===== config.mk =====
export PLATFORM = asap7
export DESIGN_NAME = lif_scheduler_flat
export DESIGN_NICKNAME = d
export VERILOG_FILES = /design/src/rtl/lif_pkg.sv /design/src/rtl/lif_scheduler_if.sv /design/src/rtl/lif_update.sv /design/src/rtl/lif_scheduler.sv /design/src/flat_wrapper.sv
export SDC_FILE = /design/constraint.sdc
export NUM_CORES = 1
export LEC_CHECK = 0
export ABC_CLOCK_PERIOD_IN_PS = 1620
export BUFFER_PORTS_ARGS = -buffer_cell BUFx4_ASAP7_75t_R
export CORE_MARGIN = 3
export CORE_UTILIZATION = 45
export CORNER = TC
export CTS_CLUSTER_SIZE = 14
export DETAILED_ROUTE_END_ITERATION = 12
export HOLD_SLACK_MARGIN = 5.0
export PLACE_DENSITY = 0.65
export SETUP_SLACK_MARGIN = 5.0
export SYNTH_ARGS = -nofsm -noshare
export SYNTH_HDL_FRONTEND = slang
export SYNTH_SLANG_ARGS = --single-unit

===== constraint.sdc =====
# times in ps, capacitances in fF
create_clock -name clk -period 1620 [get_ports clk]
set_input_delay 81 -clock clk [delete_from_list [all_inputs] [get_ports clk]]
set_output_delay 81 -clock clk [all_outputs]
set_load 1 [all_outputs]

===== src/rtl/lif_pkg.sv =====
// lif_pkg: shared widths, config addresses, reset defaults and FSM states for the LIF scheduler
package lif_pkg;
  localparam int N_NEURONS = 4;
  localparam int W = 8;
  localparam int FIFO_DEPTH = 4;
  localparam int IDX_W = $clog2(N_NEURONS);
  localparam int PTR_W = $clog2(FIFO_DEPTH);
  localparam int REFR_W = 4;
  localparam int LEAK_W = 3;
  localparam logic [1:0] CFG_THRESH = 2'd0;
  localparam logic [1:0] CFG_LEAK = 2'd1;
  localparam logic [1:0] CFG_REFRACT = 2'd2;
  localparam logic [W-1:0] THRESH_RST = W'(200);
  localparam logic [LEAK_W-1:0] LEAK_RST = LEAK_W'(1);
  localparam logic [REFR_W-1:0] REFRACT_RST = REFR_W'(2);
  typedef enum logic [1:0] {IDLE, SWEEP, STALL, FINISH} state_t;
  function automatic logic [W-1:0] sat_add(logic [W-1:0] a, logic [W-1:0] b);
    logic [W:0] s;
    s = {1'b0, a} + {1'b0, b};
    return s[W] ? '1 : s[W-1:0];
  endfunction
endpackage


===== src/rtl/lif_scheduler_if.sv =====
// lif_scheduler_if: current-sample input and spike-event output handshakes
interface lif_scheduler_if;
  import lif_pkg::*;
  logic             cur_valid;
  logic             cur_ready;
  logic [IDX_W-1:0] cur_idx;
  logic [W-1:0]     cur_val;
  logic             spike_valid;
  logic             spike_ready;
  logic [IDX_W-1:0] spike_idx;
  modport master(output cur_valid, cur_idx, cur_val, spike_ready, input cur_ready, spike_valid, spike_idx);
  modport slave(input cur_valid, cur_idx, cur_val, spike_ready, output cur_ready, spike_valid, spike_idx);
endinterface


===== src/rtl/lif_update.sv =====
// lif_update: combinational leak/integrate/saturate/threshold step for one neuron
module lif_update
  import lif_pkg::*;
(
  input  logic [W-1:0]      mem,
  input  logic [W-1:0]      acc,
  input  logic [REFR_W-1:0] refr,
  input  logic [W-1:0]      threshold,
  input  logic [LEAK_W-1:0] leak_shift,
  input  logic [REFR_W-1:0] refract_len,
  output logic [W-1:0]      mem_nxt,
  output logic [REFR_W-1:0] refr_nxt,
  output logic              spike
);
  logic [W:0]   v;
  logic [W-1:0] v_sat;
  always_comb begin
    v = {1'b0, mem - (mem >> leak_shift)} + {1'b0, acc};
    v_sat = v[W] ? '1 : v[W-1:0];
    spike = !(|refr) && v_sat >= threshold;
    mem_nxt = (|refr || spike) ? '0 : v_sat;
    refr_nxt = |refr ? refr - REFR_W'(1) : spike ? refract_len : '0;
  end
endmodule


===== src/rtl/lif_scheduler.sv =====
// lif_scheduler: sweeps one shared LIF datapath over all neurons per tick and queues spikes in a FIFO
module lif_scheduler
  import lif_pkg::*;
(
  input  logic             clk,
  input  logic             rst,
  input  logic             tick,
  input  logic             cfg_we,
  input  logic [1:0]       cfg_addr,
  input  logic [W-1:0]     cfg_data,
  lif_scheduler_if.slave   io,
  input  logic [IDX_W-1:0] state_sel,
  output logic [W-1:0]     state_out,
  output logic             busy,
  output logic             done,
  output logic             overrun
);
  state_t state, state_nxt;
  logic [IDX_W-1:0]  idx;
  logic [W-1:0]      mem [N_NEURONS];
  logic [W-1:0]      acc [N_NEURONS];
  logic [REFR_W-1:0] refr [N_NEURONS];
  logic [W-1:0]      threshold;
  logic [LEAK_W-1:0] leak_shift;
  logic [REFR_W-1:0] refract_len;
  logic [IDX_W-1:0]  fifo [FIFO_DEPTH];
  logic [PTR_W:0]    wr_ptr, rd_ptr;
  logic [W-1:0]      mem_nxt;
  logic [REFR_W-1:0] refr_nxt;
  logic              spike, full, pop, push, stall, commit;

  lif_update u_update (
    .mem(mem[idx]), .acc(acc[idx]), .refr(refr[idx]),
    .threshold, .leak_shift, .refract_len,
    .mem_nxt, .refr_nxt, .spike
  );

  assign full = wr_ptr == {~rd_ptr[PTR_W], rd_ptr[PTR_W-1:0]};
  assign pop = io.spike_valid && io.spike_ready;
  // A same-cycle pop frees the slot, so a spike into a full FIFO only stalls without one
  assign stall = state == SWEEP && spike && full && !pop;
  assign commit = state == SWEEP && !stall;
  assign push = commit && spike;
  assign io.cur_ready = 1'b1;
  assign io.spike_valid = wr_ptr != rd_ptr;
  assign io.spike_idx = fifo[rd_ptr[PTR_W-1:0]];
  assign state_out = mem[state_sel];

  always_ff @(posedge clk) begin
    if (rst) state <= IDLE;
    else state <= state_nxt;
  end

  always_comb begin
    state_nxt = state;
    unique case (state)
      IDLE:   state_nxt = tick ? SWEEP : IDLE;
      SWEEP:  state_nxt = stall ? STALL : idx == IDX_W'(N_NEURONS - 1) ? FINISH : SWEEP;
      STALL:  state_nxt = full ? STALL : SWEEP;
      FINISH: state_nxt = tick ? SWEEP : IDLE;
    endcase
  end

  always_comb begin
    busy = state == SWEEP || state == STALL;
    done = state == FINISH;
  end

  always_ff @(posedge clk) begin
    if (rst) begin
      idx <= '0;
      overrun <= 1'b0;
      threshold <= THRESH_RST;
      leak_shift <= LEAK_RST;
      refract_len <= REFRACT_RST;
      wr_ptr <= '0;
      rd_ptr <= '0;
      for (int i = 0; i < N_NEURONS; i++) begin
        mem[i] <= '0;
        acc[i] <= '0;
        refr[i] <= '0;
      end
    end else begin
      if (tick && busy) overrun <= 1'b1;
      if (cfg_we && cfg_addr == CFG_THRESH) threshold <= cfg_data;
      if (cfg_we && cfg_addr == CFG_LEAK) leak_shift <= cfg_data[LEAK_W-1:0];
      if (cfg_we && cfg_addr == CFG_REFRACT) refract_len <= cfg_data[REFR_W-1:0];
      if (commit) begin
        idx <= idx + IDX_W'(1);
        mem[idx] <= mem_nxt;
        refr[idx] <= refr_nxt;
      end
      // A sample landing on the neuron being committed belongs to the next timestep
      for (int i = 0; i < N_NEURONS; i++) begin
        if (commit && idx == IDX_W'(i))
          acc[i] <= (io.cur_valid && io.cur_idx == IDX_W'(i)) ? io.cur_val : '0;
        else if (io.cur_valid && io.cur_idx == IDX_W'(i))
          acc[i] <= sat_add(acc[i], io.cur_val);
      end
      if (push) wr_ptr <= wr_ptr + (PTR_W+1)'(1);
      if (pop) rd_ptr <= rd_ptr + (PTR_W+1)'(1);
    end
  end

  always_ff @(posedge clk) begin
    if (push) fifo[wr_ptr[PTR_W-1:0]] <= idx;
  end
endmodule


===== src/flat_wrapper.sv =====
// flat-port wrapper written by rule: the top's interface ports become plain ports
module lif_scheduler_flat import lif_pkg::*;
  (clk, rst, tick, cfg_we, cfg_addr, cfg_data, state_sel, state_out, busy, done, overrun, io_cur_valid, io_cur_idx, io_cur_val, io_spike_ready, io_cur_ready, io_spike_valid, io_spike_idx);
  lif_scheduler_if io_i ();
  input  logic clk;
  input  logic rst;
  input  logic tick;
  input  logic cfg_we;
  input  logic [1:0] cfg_addr;
  input  logic [W-1:0] cfg_data;
  input  logic [IDX_W-1:0] state_sel;
  output logic [W-1:0] state_out;
  output logic busy;
  output logic done;
  output logic overrun;
  input wire logic [$bits(io_i.cur_valid)-1:0] io_cur_valid;
  input wire logic [$bits(io_i.cur_idx)-1:0] io_cur_idx;
  input wire logic [$bits(io_i.cur_val)-1:0] io_cur_val;
  input wire logic [$bits(io_i.spike_ready)-1:0] io_spike_ready;
  output wire logic [$bits(io_i.cur_ready)-1:0] io_cur_ready;
  output wire logic [$bits(io_i.spike_valid)-1:0] io_spike_valid;
  output wire logic [$bits(io_i.spike_idx)-1:0] io_spike_idx;
  assign io_i.cur_valid = io_cur_valid;
  assign io_i.cur_idx = io_cur_idx;
  assign io_i.cur_val = io_cur_val;
  assign io_i.spike_ready = io_spike_ready;
  assign io_cur_ready = io_i.cur_ready;
  assign io_spike_valid = io_i.spike_valid;
  assign io_spike_idx = io_i.spike_idx;
  lif_scheduler u_core (.clk(clk), .rst(rst), .tick(tick), .cfg_we(cfg_we), .cfg_addr(cfg_addr), .cfg_data(cfg_data), .io(io_i), .state_sel(state_sel), .state_out(state_out), .busy(busy), .done(done), .overrun(overrun));
endmodule

==> results of run 1 <==
[per-layer routing]
metal / part of all wire [%] / track usage [%] / vias up / wire (um)
M7: 0 / 0 / - / 0
M6: 0 / 0 / 0 / 0
M5: 2.4 / 1.46 / 0 / 70
M4: 9.3 / 1.78 / 54 / 273
M3: 50 / 13.4 / 546 / 1470
M2: 38 / 14.9 / 5338 / 1130
M1: - / - / 3682 / -
[registers in the layout, summed over array words and instances (netlist names), named ones only]
signal,count
u_core.leak_shift,3
u_core.threshold,8
u_core.idx,2
u_core.state,2
u_core.overrun,1
u_core.wr_ptr,3
u_core.fifo,8
u_core.mem,32
u_core.refract_len,4
u_core.refr,16
u_core.rd_ptr,3
u_core.acc,32
[cells by family after synthesis]
family | after synthesis | synth area share [%]
AND/OR/NAND/NOR | 335 | 23.7
AO/OA/AOI/OAI | 330 | 30.3
buffers and inverters | 192 | 8.75
flip-flops | 118 | 26.9
adder cells (fa/ha/maj) | 45 | 5.87
XOR/XNOR | 35 | 4.42
other | 1 | 0.0342
[cell type report]
| type | count | area [um^2] | share of cell area, % |
|---|---|---|---|
| Tie cell | 1 | 0.0437 | 0.0322 |
| Sequential cell | 118 | 34.4 | 25.4 |
| Multi-Input combinational cell | 745 | 82.3 | 60.6 |
| Tap cell | 122 | 3.56 | 2.62 |
| Clock inverter | 11 | 1.27 | 0.934 |
| Timing Repair Buffer | 43 | 4.36 | 3.21 |
| Inverter | 128 | 5.60 | 4.12 |
| Clock buffer | 20 | 4.21 | 3.10 |
[cells in the final DEF, fill, tap and decap left out, types with 15 or more instances in the layout]
cell and n:
NAND2x1 103, NOR2x1 34, OR2x2 33, OA211x2 61, BUFx4 42, INVx1 128, AO221x1 15, AO32x1 41
FAx1 22, MAJx2 23, OR3x1 33, XNOR2x2 24, AND2x2 54, AND3x1 38, BUFx10 18, DFFHQNx1 117
AO21x1 81, OA21x2 48
[per-stage QoR]
step	setup WS [ps]	power, W
4_1_cts	448	0.000304
5_1_grt	387	0.000312
3_5_place_dp	452	0.000206
2_1_floorplan	749	0.000192
3_3_place_gp	464	0.000206
6_report	439	0.000304
[worst max path at each step]
stage | from | to | slack, ps
after floorplan | register | u_core.acc[3][0] | 749
after global placement | register | u_core.mem[2][5] | 464
after detailed placement | register | u_core.mem[1][5] | 452
after CTS | register | u_core.mem[1][5] | 448
after global routing | register | u_core.mem[1][5] | 387
final | register | u_core.mem[1][5] | 439
[report_power, final]
part / switching [W] / leakage (nW) / internal [W] / total (W)
logic: 0.0000553 / 93.3 / 0.0000495 / 0.000105
registers: 0.00000513 / 26.1 / 0.0000944 / 0.0000995
clock network: 0.0000415 / 7.65 / 0.0000582 / 0.0000996
total: 0.000102 / 127 / 0.000202 / 0.000304
==> flow_metrics.tcl, run 1 <==
set metrics [dict create \
    end_kind "register" \
    synth.area.top_cells "DFFHQNx1 (27%), NAND2x1 (7.0%), OA211x2 (5.6%)" \
    final_util_pct 49.1 \
    route.detailed.drc 0 \
    postCtsSetupBuffers 0 \
    netlist_area_um2 128 \
    portBuffers 41 \
    synth_cell_types 51 \
    grt_pass1_wl_um 4460 \
    worst_clock_skew_ps 6.71 \
    arrival_ps 1250 \
    max_freq_mhz 847 \
    dieWidth_um 22.9 \
    place_area_um2 130 \
    rrSetupSlack_ps 439 \
    yosysWarningCount 1 \
    wirelength_um 2940 \
    status "finished, final reports clean" \
    finalSetupTns_ps 0 \
    antenna_left 0 \
    total_leakage_power_nw 127 \
    grt_use_total_pct 6.54 \
    clk_latency_ps 86 \
    hold_depth 2 \
    h-tree-depth 4 \
    die_h_um 22.9 \
    cts_made_buffers 17 \
    drtIter0Drc 317 \
    grt.overflow.total 0 \
    tightest_slew_ps 238 \
    worst-path-stages 20 \
    ctsHoldBuffers 0 \
    timing.final.crit_share_pct 72.9 \
    clk_pin_slew_ps 15 \
    period_needed_ps 1181 \
    stdcell_area_um2 136 \
    die-area_um2 523 \
    maxCapViolations 0 \
    rows 61 \
    ctsRootBufferMaster "BUFx4" \
    hold_ws_ps 31.4 \
    crit_path_max_incr_delay_ps 125 \
    grt_pass1_vias 8390 \
    r2r_end "u_core.mem[1][5]" \
    dr_total_vias 9620 \
    crit_buf_inv 2 \
    placed_cells 1157 \
    synth.ff_latch_count 118 \
    fin_cells 1188 \
    num_antenna_cells 0 \
    synth_cells 1056 \
    place_congestion 0.582 \
    synth_common_cells "INVx1 (128), DFFHQNx1 (118), NAND2x1 (103)" \
    initial_utilization_pct 46.2 \
    io_pins 43 \
    rsz0062_at_grt "no" \
    required_ps 1689 \
    wl_per_cell_um 2.48 \
    min_path_type "input port to register" \
    synth_top_cell_area_share_pct 26.9 \
    n_fill_cell 1489 \
    path_max_fanout 25 \
    hp-start "io_cur_val[4]" \
    worst-r2r-cell-count 20 \
    clockBufferDepth 2 \
    p_per_area_mw_per_mm2 2240 \
    nNetsFinal 1104 \
    worstPathCellList "INVx1, OA211x2, OR3x1, AO32x1, OA211x2, FAx1, FAx1, FAx1, INVx1, AOI221x1, NOR3x1, AND5x1, MAJx2, XNOR2x2, AO221x1, OR4x1, AOI221x1, AND4x2, AND2x2, AO32x1" \
    hpwl_um 2240 \
    core_area_um2 277 \
    grt_max_degree 73 \
    cts_tree "done" \
    hold_violations 0 \
    dr.pass1.iters 4 \
    syn_avg_cell_area_um2 0.121 \
    critPathMostFrequentCell "FAx1" \
    yosys.cell_count.top_type "INVx1" \
    drive_gt1_share_pct 33.8 \
    slew_viol_final 0 \
    slew_headroom_pct 25.7 \
    synth_nets 1106 \
    synthFlopType "DFFHQNx1" \
    start_kind "register" \
    path_delay_family "compound AO/OA/AOI/OAI gates" \
    crit_slowest_cell "DFFHQNx1" \
    irDropWorstVdd_v 0.000927 \
    area_growth_pct 6.11 \
    drt-vias-per-instance 8.10 \
    worstHoldEndpoint "u_core.acc[1][4]" \
    seq_area_frac_synth_pct 26.9 \
    clock-sinks 118 \
    setup_viol 0 \
    async_reset_ff_share_pct 0 \
    worstSetupPathType "register to register" \
    yosys.area.top_type "DFFHQNx1" \
    ctsResizeCount 0 \
]
No activity file was read; power rests on OpenSTA's default activity.
==> inputs of run 2 (changes only) <==
--- a/config.mk
+++ b/config.mk
@@ -5,7 +5,7 @@
 export SDC_FILE = /design/constraint.sdc
 export NUM_CORES = 1
 export LEC_CHECK = 0
-export ABC_CLOCK_PERIOD_IN_PS = 1620
+export ABC_CLOCK_PERIOD_IN_PS = 1105
 export BUFFER_PORTS_ARGS = -buffer_cell BUFx4_ASAP7_75t_R
 export CORE_MARGIN = 3
 export CORE_UTILIZATION = 45
==> constraint.sdc (replaced) <==
# times in ps, capacitances in fF
create_clock -name clk -period 1105 [get_ports clk]
set_input_delay 55.25 -clock clk [delete_from_list [all_inputs] [get_ports clk]]
set_output_delay 55.25 -clock clk [all_outputs]
set_load 1 [all_outputs]
==> run 2 against run 1 <==
  * Clock skew increased by 0.73 ps
  * Clock-buffer cell count increased by 3
  * Clock power increased by 76%
  * Setup slack got worse by 360 ps
  * Global-route usage increased by 0.18 points
  * Cell count increased by 0.93%
  * Flip-flop and latch count unchanged
  * Wire length increased by 3.0%
  * Largest power group is now the clock network
==> flow_metrics.tcl, run 2 (synthesis results as in run 1) <==
set metrics [dict create \
    postCtsSetupBuffers 0 \
    setup_viol 0 \
    period_needed_ps 1027 \
    final_common_cell "INVx1" \
    rows 61 \
    hpwl_um 2260 \
    dieWidth_um 22.9 \
    grt_pass1_wl_um 4580 \
    max_freq_mhz 974 \
    final_cell_mix "INVx1 (128), DFFHQNx1 (117), NAND2x1 (103)" \
    hp-start "cfg_data[3]" \
    ctsRootBufferMaster "BUFx4" \
    wl_per_cell_um 2.53 \
    drive_gt1_share_pct 34.4 \
    path_max_fanout 75 \
    cts_made_buffers 17 \
    clk_latency_ps 87 \
    cts_tree "done" \
    route.detailed.drc 0 \
    arrival_ps 1097 \
    hold_depth 2 \
    slew_headroom_pct 45.2 \
    hold_violations 0 \
    antenna_left 0 \
    grt_pass1_vias 8617 \
    nNetsFinal 1114 \
    worst-r2r-cell-count 21 \
    dr_total_vias 9769 \
    grt.overflow.total 0 \
    irDropWorstVdd_v 0.00110 \
    die-area_um2 523 \
    crit_slowest_cell "AND4x2" \
    path_delay_family "simple AND/OR/NAND/NOR gates" \
    pre_cts_ws_ps 109 \
    dr.pass1.iters 6 \
    setup_ws_ps 78.0 \
    worstHoldEndpoint "u_core.refract_len[3]" \
    timing.final.crit_share_pct 92.9 \
    drt-vias-per-instance 8.15 \
    r2r_end "u_core.mem[1][5]" \
    finalSetupTns_ps 0 \
    area_growth_pct 8.02 \
    stdcell_area_um2 138 \
    place_congestion 0.593 \
    portBuffers 41 \
    drtIter0Drc 267 \
    status "finished, final reports clean" \
    place_area_um2 131 \
    required_ps 1175 \
    clk_pin_slew_ps 15 \
    clockBufferDepth 2 \
    core_area_um2 277 \
    grt_use_total_pct 6.73 \
    start_kind "register" \
    total_leakage_power_nw 130 \
    crit_path_max_incr_delay_ps 89 \
    io_pins 43 \
    worst_clock_skew_ps 7.44 \
    ctsHoldBuffers 2 \
    die_h_um 22.9 \
    slew_viol_final 0 \
    rsz0062_at_grt "no" \
    ctsResizeCount 0 \
    worstSetupPathType "register to register" \
    initial_utilization_pct 46.2 \
    h-tree-depth 4 \
    wirelength_um 3030 \
    clock-sinks 118 \
    grt_max_degree 76 \
    min_path_type "input port to register" \
    worstPathCellList "BUFx6f, AND2x2, AOI211x1, OR2x2, AO32x1, OA211x2, FAx1, FAx1, FAx1, INVx1, AOI221x1, NOR3x1, AND5x1, MAJx2, XNOR2x2, AO221x1, OR4x1, AOI221x1, AND4x2, AND2x2, AO32x1" \
    num_antenna_cells 0 \
    tightest_slew_ps 175 \
    critPathMostFrequentCell "FAx1" \
    crit_buf_inv 2 \
    largestRegisters "u_core.acc (32), u_core.mem (32), u_core.refr (16)" \
    maxCapViolations 0 \
    end_kind "register" \
    rrSetupSlack_ps 78 \
    p_per_area_mw_per_mm2 3430 \
]
## run 2: cell types whose count changed in the layout (fill, tap and decap cells not counted)
cell          delta
BUFx6f           +1
BUFx24           +3
INVx6            +3
CKINVDCx6p67     +2
BUFx10           -1
BUFx3            +3
BUFx2            +7
INVx5            -4
INVx3            -3
## run 2: how the worst max path moves through the flow
stage,from,endpoint,cells after the start
3_3_place_gp,register,u_core.mem[2][5],21
3_5_place_dp,register,u_core.mem[1][5],21
6_report,register,u_core.mem[1][5],21
5_1_grt,register,u_core.mem[1][5],21
2_1_floorplan,register,u_core.acc[3][0],23
4_1_cts,register,u_core.mem[1][5],21
## run 2: layer usage
metal / vias to the layer above / wire length (um) / global-route usage (%) / part of all wire [%]
M7: - / 0 / 0 / 0
M6: 2 / 0 / 0 / 0
M5: 2 / 79 / 1.66 / 2.6
M1: 3703 / - / - / -
M3: 605 / 1510 / 13.9 / 50
M4: 68 / 297 / 1.80 / 9.8
M2: 5389 / 1140 / 15.1 / 38
## run 2: layout make-up
class / instances / area (um^2)
clock inverters: 9 / 1.69
fillers: 1452 / 138
well taps: 122 / 3.56
repair buffers: 53 / 5.21
multi-input cells: 745 / 82.3
flip-flops and latches: 118 / 34.4
tie cells: 1 / 0.0437
clock buffers: 23 / 5.39
inverters: 128 / 5.60
## run 2: worst register-to-register path, stage delays in order, from the launching register on
cell and delay, ps:
DFFHQNx2 59, BUFx6f 49, AND2x2 78, AOI211x1 16, OR2x2 46, AO32x1 44
OA211x2 47, FAx1 69, FAx1 42, FAx1 56, INVx1 31, AOI221x1 30
NOR3x1 16, AND5x1 42, MAJx2 29, XNOR2x2 40, AO221x1 32, OR4x1 50
AOI221x1 86, AND4x2 90, AND2x2 39, AO32x1 25
## run 2: metrics by stage
step / cells / hold slack (ps) / power (W) / utilization [%]
2_1_floorplan: 1056 / 49.8 / 0.000281 / -
3_3_place_gp: 1161 / 51.6 / 0.000302 / 47.2
3_5_place_dp: 1161 / 52.1 / 0.000302 / 47.2
4_1_cts: 1195 / 5.20 / 0.000475 / 49.9
5_1_grt: 1199 / 5.70 / 0.000486 / 50.0
6_report: 1199 / 11.2 / 0.000474 / 50.0
## run 2: where the power goes
| group | total, W | switching [W] | internal, W |
|---|---|---|---|
| sequential | 0.000145 | 0.00000656 | 0.000138 |
| clock | 0.000175 | 0.0000648 | 0.000110 |
| combinational | 0.000155 | 0.0000816 | 0.0000732 |
==> inputs of run 3 (changes only) <==
--- a/config.mk
+++ b/config.mk
@@ -10,8 +10,8 @@
 export CORE_MARGIN = 3
 export CORE_UTILIZATION = 45
 export CORNER = TC
-export CTS_CLUSTER_SIZE = 14
 export DETAILED_ROUTE_END_ITERATION = 12
+export GPL_TIMING_DRIVEN = 0
 export HOLD_SLACK_MARGIN = 5.0
 export PLACE_DENSITY = 0.65
 export SETUP_SLACK_MARGIN = 5.0
==> run 3 against run 2 <==
  * Non-clock buffer count grew 52
  * Global-route usage grew 0.32 points
  * Wire length grew 4.6%
  * Clock-buffer cell count shrank 2
  * Core utilization grew 1.2 points
  * Combinational power grew 5%
  * Via count grew 2.7%
  * Flip-flop and latch count is the same
  * Design area grew 2.5%
  * Sequential share of layout area shrank 0.61 points
  * First-iteration DRC count shrank 13%
  * Critical path type unchanged
==> flow_metrics.tcl, run 3 (synthesis results as in run 1) <==
set metrics [dict create \
    initial_utilization_pct 46.2 \
    grt_pass1_wl_um 4750 \
    route.detailed.drc 0 \
    final_cell_mix "INVx1 (128), DFFHQNx1 (118), NAND2x1 (103)" \
    start_kind "register" \
    worst_clock_skew_ps 5.99 \
    grt.overflow.total 0 \
    setup_viol 0 \
    hp-start "cfg_data[4]" \
    slew_headroom_pct 56.7 \
    io_pins 43 \
    num_antenna_cells 0 \
    status "finished, final reports clean" \
    final_util_pct 51.2 \
    crit_path_max_incr_delay_ps 72 \
    final_common_cell "INVx1" \
    slew_viol_final 0 \
    die_h_um 22.9 \
    wirelength_um 3170 \
    placed_cells 1216 \
    pwr-share-comb_pct 34.7 \
    grt_use_total_pct 7.05 \
    grt_pass1_vias 8684 \
    max_freq_mhz 997 \
    p_seq_share_pct 30.9 \
    required_ps 1174 \
    ctsResizeCount 0 \
    cts_tree "done" \
    clk_latency_ps 85 \
    crit_slowest_cell "AOI221x1" \
    worstPathCellList "BUFx12f, BUFx2, BUFx2, BUFx2, BUFx2, BUFx2, NAND2x1, OA211x2, AO21x1, FAx1, FAx1, INVx1, AOI221x1, NOR3x1, AND5x1, MAJx2, XNOR2x2, AO221x1, OR4x1, AOI221x1, AO21x2, BUFx6f, NOR2x1, AOI22x1" \
    n_fill_cell 1481 \
    ctsRootBufferMaster "BUFx4" \
    core_area_um2 277 \
    p_per_area_mw_per_mm2 3290 \
    maxCapViolations 0 \
    dieWidth_um 22.9 \
    antenna_left 0 \
    die-area_um2 523 \
    cts_made_buffers 17 \
    end_kind "register" \
    timing.final.crit_share_pct 90.8 \
    arrival_ps 1072 \
    rsz0062_at_grt "no" \
    crit_buf_inv 8 \
    area_growth_pct 10.7 \
    place_congestion 0.607 \
    largestRegisters "u_core.acc (32), u_core.mem (32), u_core.refr (16)" \
    tightest_slew_ps 139 \
    worstSetupPathType "register to register" \
    fin_cells 1250 \
    path_delay_family "buffers and inverters" \
    period_needed_ps 1003 \
    wl_per_cell_um 2.54 \
    pwr-share-clk_pct 34.4 \
    h-tree-depth 4 \
    p_int_w 0.000314 \
    hpwl_um 2480 \
    drt-vias-per-instance 8.02 \
    dr.pass1.iters 6 \
    portBuffers 38 \
    hold_violations 0 \
    min_path_type "input port to register" \
    switchingPower_w 0.000152 \
    clk_pin_slew_ps 15 \
    irDropWorstVdd_v 0.00102 \
    rows 61 \
    clockBufferDepth 2 \
    finalSetupTns_ps 0 \
    dr_total_vias 10000 \
    drtIter0Drc 233 \
    p_sw_share_pct 32.5 \
    grt_max_degree 17 \
    clock-sinks 118 \
    nNetsFinal 1166 \
    path_max_fanout 10 \
    critPathMostFrequentCell "BUFx2" \
    total_leakage_power_nw 137 \
    drive_gt1_share_pct 37.3 \
]
run 3: path summary, 6_finish.rpt:
kind / end / slack (ps) / cells past startpoint
worst min register to register: u_core.refr[1][1] / 52 / 1
worst max-delay path: u_core.acc[3][6] / 102 / 24
worst min-delay path: u_core.threshold[4] / 10 / 2
worst max register to register: u_core.acc[3][6] / 102 / 24
run 3: routing by layer:
metal,track usage [%],vias to the layer above,wire length [um]
M6,0,0,0
M2,15.8,5588,1220
M5,1.73,0,84
M7,0,-,0
M4,1.57,59,287
M3,14.8,576,1580
M1,-,3807,-
run 3: timing repair:
item	4_1_cts	5_1_grt
endpoints found under the hold margin	2	1
hold buffers	2	1
setup buffers	0	0
run 3: stage by stage:
stage / hold WS, ps / cell area (um^2) / setup slack, ps / power (W)
final: 9.91 / 142 / 102 / 0.000466
after global routing: 5.34 / 142 / 69.9 / 0.000478
after CTS: 7.00 / 142 / 106 / 0.000466
after detailed placement: 51.6 / 135 / 108 / 0.000308
after global placement: 51.3 / 135 / 109 / 0.000308
after floorplan: 49.8 / 128 / 234 / 0.000281
run 3: final cells by class:
class	count	area, um^2	area share, %
buffer	64	5.60	3.95
timing repair buffer	41	4.10	2.89
tie	1	0.0437	0.0309
inverter	128	5.60	3.95
multi-input combinational	745	82.3	58.1
sequential	118	34.4	24.3
tap	122	3.56	2.51
clock inverter	10	1.15	0.813
clock buffer	21	4.88	3.45
run 3: power by group through the flow:
stage               clock, W  combinational [W]  sequential (W)
detailed placement         0           0.000160        0.000148
finish              0.000160           0.000162        0.000144
CTS                 0.000161           0.000161        0.000144
global route        0.000165           0.000169        0.000144
floorplan                  0           0.000134        0.000147
global placement           0           0.000160        0.000148
